`src/rtl/jpeg_zz_pkg.sv`:
```
// Shared zigzag/raster index tables for the JPEG 8x8 coefficient reorder blocks.
// ZZ2R maps a zigzag scan position to its raster (row*8+col) position; R2Z is the inverse.
package jpeg_zz_pkg;

  localparam int BLK_SZ = 64;

  localparam logic [5:0] ZZ2R [BLK_SZ] = '{
     0,  1,  8, 16,  9,  2,  3, 10,
    17, 24, 32, 25, 18, 11,  4,  5,
    12, 19, 26, 33, 40, 48, 41, 34,
    27, 20, 13,  6,  7, 14, 21, 28,
    35, 42, 49, 56, 57, 50, 43, 36,
    29, 22, 15, 23, 30, 37, 44, 51,
    58, 59, 52, 45, 38, 31, 39, 46,
    53, 60, 61, 54, 47, 55, 62, 63
  };

  localparam logic [5:0] R2Z [BLK_SZ] = '{
     0,  1,  5,  6, 14, 15, 27, 28,
     2,  4,  7, 13, 16, 26, 29, 42,
     3,  8, 12, 17, 25, 30, 41, 43,
     9, 11, 18, 24, 31, 40, 44, 53,
    10, 19, 23, 32, 39, 45, 52, 54,
    20, 22, 33, 38, 46, 51, 55, 60,
    21, 34, 37, 47, 50, 56, 59, 61,
    35, 36, 48, 49, 57, 58, 62, 63
  };

endpackage

```
`src/rtl/jpeg_zz_addr_rom.sv`:
```
// Combinational zigzag-to-raster address lookup used by the inverse zigzag write path.
module jpeg_zz_addr_rom
  import jpeg_zz_pkg::*;
(
  input  logic [5:0] zz_idx,
  output logic [5:0] raster_idx
);

  assign raster_idx = ZZ2R[zz_idx];

endmodule

```
`src/rtl/jpeg_izigzag.sv`:
```
// Inverse zigzag reorder: zigzag-ordered coefficients in, raster-ordered out.
// Two 64-entry register banks ping-pong so one block fills while the other drains.
module jpeg_izigzag
  import jpeg_zz_pkg::*;
#(
  parameter int DW = 12
) (
  input  logic          clk,
  input  logic          rst,
  input  logic          in_valid,
  output logic          in_ready,
  input  logic [DW-1:0] in_data,
  output logic          out_valid,
  input  logic          out_ready,
  output logic [DW-1:0] out_data,
  output logic [5:0]    out_idx,
  output logic          out_last
);

  logic [DW-1:0] mem [2][BLK_SZ];
  logic [5:0]    wcnt, rcnt, waddr;
  logic          wb, rb;
  logic [1:0]    full, full_nxt;
  logic          wr_fire, rd_fire, wr_done, rd_done;

  jpeg_zz_addr_rom u_addr_rom (
    .zz_idx     (wcnt),
    .raster_idx (waddr)
  );

  assign in_ready  = !full[wb];
  assign out_valid = full[rb];
  assign wr_fire   = in_valid && in_ready;
  assign rd_fire   = out_valid && out_ready;
  assign wr_done   = wr_fire && (wcnt == 6'd63);
  assign rd_done   = rd_fire && (rcnt == 6'd63);

  // Write and read completions always hit opposite banks, so both updates can apply.
  always_comb begin
    full_nxt = full;
    if (wr_done) full_nxt[wb] = 1'b1;
    if (rd_done) full_nxt[rb] = 1'b0;
  end

  always_ff @(posedge clk or negedge rst) begin
    if (!rst) begin
      wcnt <= '0;
      rcnt <= '0;
      wb   <= 1'b0;
      rb   <= 1'b0;
      full <= '0;
    end else begin
      full <= full_nxt;
      if (wr_fire) begin
        wcnt <= wcnt + 6'd1;
        if (wr_done) wb <= ~wb;
      end
      if (rd_fire) begin
        rcnt <= rcnt + 6'd1;
        if (rd_done) rb <= ~rb;
      end
    end
  end

  // Coefficient storage is deliberately left out of reset.
  always_ff @(posedge clk) begin
    if (wr_fire) mem[wb][waddr] <= in_data;
  end

  assign out_data = out_valid ? mem[rb][rcnt] : '0;
  assign out_idx  = rcnt;
  assign out_last = (rcnt == 6'd63);

endmodule

```
`config.mk`:
```
export PLATFORM = ihp-sg13g2
export DESIGN_NAME = jpeg_izigzag
export DESIGN_NICKNAME = d
export VERILOG_FILES = /design/src/rtl/jpeg_zz_pkg.sv /design/src/rtl/jpeg_zz_addr_rom.sv /design/src/rtl/jpeg_izigzag.sv
export SDC_FILE = /design/constraint.sdc
export NUM_CORES = 2
export LEC_CHECK = 0
export BUFFER_PORTS_ARGS = -buffer_cell sg13g2_buf_2
export CAP_MARGIN = 20
export CORE_ASPECT_RATIO = 1.25
export CORE_MARGIN = 20
export CORE_UTILIZATION = 57
export CTS_CLUSTER_SIZE = 6
export DETAILED_ROUTE_END_ITERATION = 6
export PLACE_DENSITY = 0.76
export SLEW_MARGIN = 30
export SYNTH_ARGS = -nofsm -noshare
export SYNTH_HDL_FRONTEND = slang
export SYNTH_SLANG_ARGS = --single-unit
```
`constraint.sdc`:
```
create_clock -name clk -period 2.5 [get_ports clk]
set_clock_uncertainty 0.05 [all_clocks]
set_input_delay 0.5 -clock clk [delete_from_list [all_inputs] [get_ports clk]]
set_output_delay 0.5 -clock clk [all_outputs]
set_load 0.01 [all_outputs]
```
==> results by group <==
Timing
  – Max-slew violation count: 0
  – Final Hold Fails: 0
  – Final setup vio count: 12
  – Slew margin rel.: 0.733
  – Max frequency: approximately 340 MHz
  – Min Hold Slack: 0.257 ns
  – Post-Route Setup TNS: -3.86 ns
  – Worst setup margin: -0.409 ns
  – Pins over their fanout limit: 1
  – Slew @ Worst Pin: approximately 0.67 ns
  – Minimum clock period after layout: just under 3 ns
  – RSZ-0062 raised after global routing: true
  – Crit share post-route: 1.16

Die
  – Well Taps: 0
  – Starting Density: 0.576
  – Core area: around 230000 sq um
  – Die Y-Extent: 582 um
  – Num ports: 37
  – Width of the die: ~470 um
  – FP Rows: 142
  – Full die area: roughly 280000 sq um

Routing
  – Post-route ant nets: 0
  – Number of DRC markers in iteration 0: roughly 2500
  – DRC viols: 0
  – Drt total wl: 280000 um
  – WL/cell: between 30 and 40 um
  – Via density: around 6.4
  – DRT Pass-1 Iters: 5
  – Routed vias: 45300

Worst setup path
  – Instance count on the critical path: 15
  – Reg2reg setup slack: 0.05 ns
  – Worst path top cell family by delay: buffers and inverters
  – Max FO, Critical Path: 6
  – Reg2Reg Depth: 10
  – R2R Path Start: wcnt[3]
  – Crit-path max cell delay: approximately 0.38 ns
  – CP arrival: roughly 2.4 ns
  – CP required: 1.95 ns
  – Worst setup EP type: primary output
  – Element type at the critical path start: flop
  – Kind of critical path: reg -> out
  – Worst setup startpoint: rb
  – Buf/Inv on CP: 9
  – Worst path cell trace: buf_16, buf_1, buf_8, inv_4, a21oi_2, inv_2, nand3_1, buf_8, buf_8, nor3_2, buf_2, a21oi_2, nand3b_1, o21ai_1, buf_2
  – Reg-to-Reg End: mem[1][136]
  – CP max-delay cell: nand3b_1
  – Most frequent CP cell: buf_8
  – End of the critical path: out_data[3]

GRT
  – Metal4 Use GR: 0.00555
  – First-pass GRT wire length: about 400000 um
  – GRT busiest layer: Metal2
  – Initial antenna violation count: 4
  – GR Layer Usage Metal3: 0.201
  – Largest net degree at the start of global routing: 17
  – Vias in the first global route: about 48000
  – GRT Metal2 Usage: 0.319
  – GRT Util Overall: 0.129
  – Gr ovfl total: 0

Run status
  – Failing checks: max-fanout violations, negative setup slack
  – Status: finished with violations

Pwr
  – Power Total: about 0.083 W
  – Cell area power density: roughly 500 nW/um^2
  – VDD IR max: 0.00815 V
  – Pleak: about 5600 nW

Clocking
  – Clock root buffer master: buf_16
  – CTS tree: built
  – H-tree Lvls: 6
  – Clk buf depth: 4
  – CTS Buf Count: 340
  – Worst-skew pair later-pin latency: roughly 0.43 ns
  – Clk sinks: 1552
  – Clock transition at the registers of the reported paths: about 0.030 ns
  – Hold bufs inserted after CTS: 0

Cells and area
  – Finished Cell Area: 165000 sq um
  – # fillers: 8855
  – Antenna cell count: 0
  – Footprint of the multi-input gates: 51500 sq um
  – Nets: 7082
  – Share of cells above drive strength 1: 0.130
  – Area growth syn-to-layout: 23.6%
  – Register area: around 76000 sq um
  – Final non-filler cell total: between 7000 and 8000

Yosys
  – Mapped cell area: between 100000 and 150000 sq um
  – Syn Inst Count: between 4000 and 5000
  – Syn. warnings: 1
  – Register area share after synthesis: 0.568
  – Synthesized area per cell: ~28 sq um
  – Synth Register Bits: around 1600
  – Distinct cells, synth: 38

Place
  – HPWL after detailed placement: between 200000 and 250000 um
  – IO buf count: 36
  – # placed instances: 6674
  – Final Wtd Congestion: between 0.5 and 0.6
  – Dpl cell area: 148000 sq um

Hold path
  – Hold crit path type: in -> async

Run
  – Maxcap violations: 0
==> report_power, final <==
group / internal (W) / switching (W)
sequential: 0.0402 / 0.00166
clock: 0.0203 / 0.00864
combinational: 0.00642 / 0.00542
total: 0.0669 / 0.0157
==> cell type report <==
cell class	instances	share of cell area
Sequential cell	1552	0.460
Timing Repair Buffer	931	0.0650
Clock buffer	349	0.0957
Multi-Input combinational cell	2687	0.312
Clock inverter	1	0.0000439
Tie cell	1536	0.0674
Inverter	18	0.000680
==> cell usage in the layout, fill, tap and decap left out, types with 68 or more instances in the layout <==
cell,n
dfrbpq_1,1550
buf_16,380
mux4_1,415
buf_2,206
buf_8,113
buf_4,82
buf_1,499
nor2_1,68
mux2_1,1591
tiehi,1536
==> state kept, by name, summed over array words and instances, names as in the netlist <==
signal   cells
wb           1
full         2
mem       1536
wcnt         6
out_idx      6
rb           1
==> synth_stat cells <==
master    count  share of area
nand2_2      15         0.0012
buf_1       240          0.013
a22oi_1      66         0.0054
a21o_1       13         0.0012
nand3b_1      7        0.00066
nor2_2       54         0.0044
a21oi_2       4        0.00043
xor2_1        4        0.00043
tiehi         1       0.000054
buf_8        56         0.0099
dfrbpq_1   1552           0.57
o21ai_1      63         0.0043
inv_1        14        0.00057
and2_1       44         0.0030
and3_1        4        0.00038
a21oi_1      52         0.0035
nand2b_1     49         0.0033
or3_1         3        0.00028
nand2_1      62         0.0034
mux2_1     1593           0.22
buf_2       139         0.0094
nor2_1       74         0.0040
xnor2_1      15         0.0016
nor4_1        5        0.00041
nor3_2        3        0.00037
buf_16        1        0.00034
nand3_1      30         0.0020
a221oi_1     18         0.0020
nor3_1       27         0.0018
nor2b_2       7        0.00066
nor2b_1      26         0.0018
buf_4       139          0.015
or2_1        18         0.0012
nand4_1      14         0.0011
mux4_1      415           0.12
inv_2         4        0.00022
nor4_2        1        0.00016
mux2_2        1        0.00015
==> metrics by stage <==
step | util | setup WS (ns)
after floorplan | - | 0.497
after global placement | 0.635 | -0.257
after detailed placement | 0.635 | -0.230
after CTS | 0.708 | -0.517
after global routing | 0.712 | -0.578
final | 0.712 | -0.409
==> worst register-to-register path, stage delays in order, from the launching register on <==
cell	delay (ns)
dfrbpq_1	0.23
buf_1	0.19
buf_1	0.20
nand2b_1	0.16
a21o_1	0.14
o21ai_1	0.04
a22oi_1	0.11
or2_1	0.41
nor2_2	0.37
buf_2	0.25
mux2_1	0.20
==> what timing repair did <==
| action | 4_1_cts | 5_1_grt |
|---|---|---|
| gates cloned | 0 | 0 |
| gates resized for setup | 110 | 78 |
| pin swaps | 26 | 43 |
| setup buffers | 19 | 38 |
| setup endpoints to repair | 13 | 80 |
==> metal layers <==
layer | vias up | wire [um]
Metal1 | 22400 | -
Metal4 | 82 | 11000
Metal2 | 21600 | 148000
Metal3 | 1201 | 120000
Metal5 | - | 1250
==> cells by family (layout without fill, tap and decap cells) <==
group	after synthesis	in the layout	synth area share
other	1	1536	0.0000542
multiplexers	2009	2009	0.334
AND/OR/NAND/NOR	443	443	0.0302
flip-flops	1552	1552	0.568
XOR/XNOR	19	19	0.00206
AO/OA/AOI/OAI	216	216	0.0168
buffers and inverters	593	1299	0.0485
==> how the worst min path moves through the flow <==
stage                       start         end  slack (ns)  cells after the start
final                         rst  out_idx[1]        0.26                      1
after global routing          rst  out_idx[1]        0.17                      1
after CTS                     rst  out_idx[1]        0.16                      1
after detailed placement  full[1]     full[1]        0.25                      2
after global placement    full[1]     full[1]        0.25                      2
after floorplan           full[1]     full[1]        0.22                      2
Power figures use the tool's default switching activity.
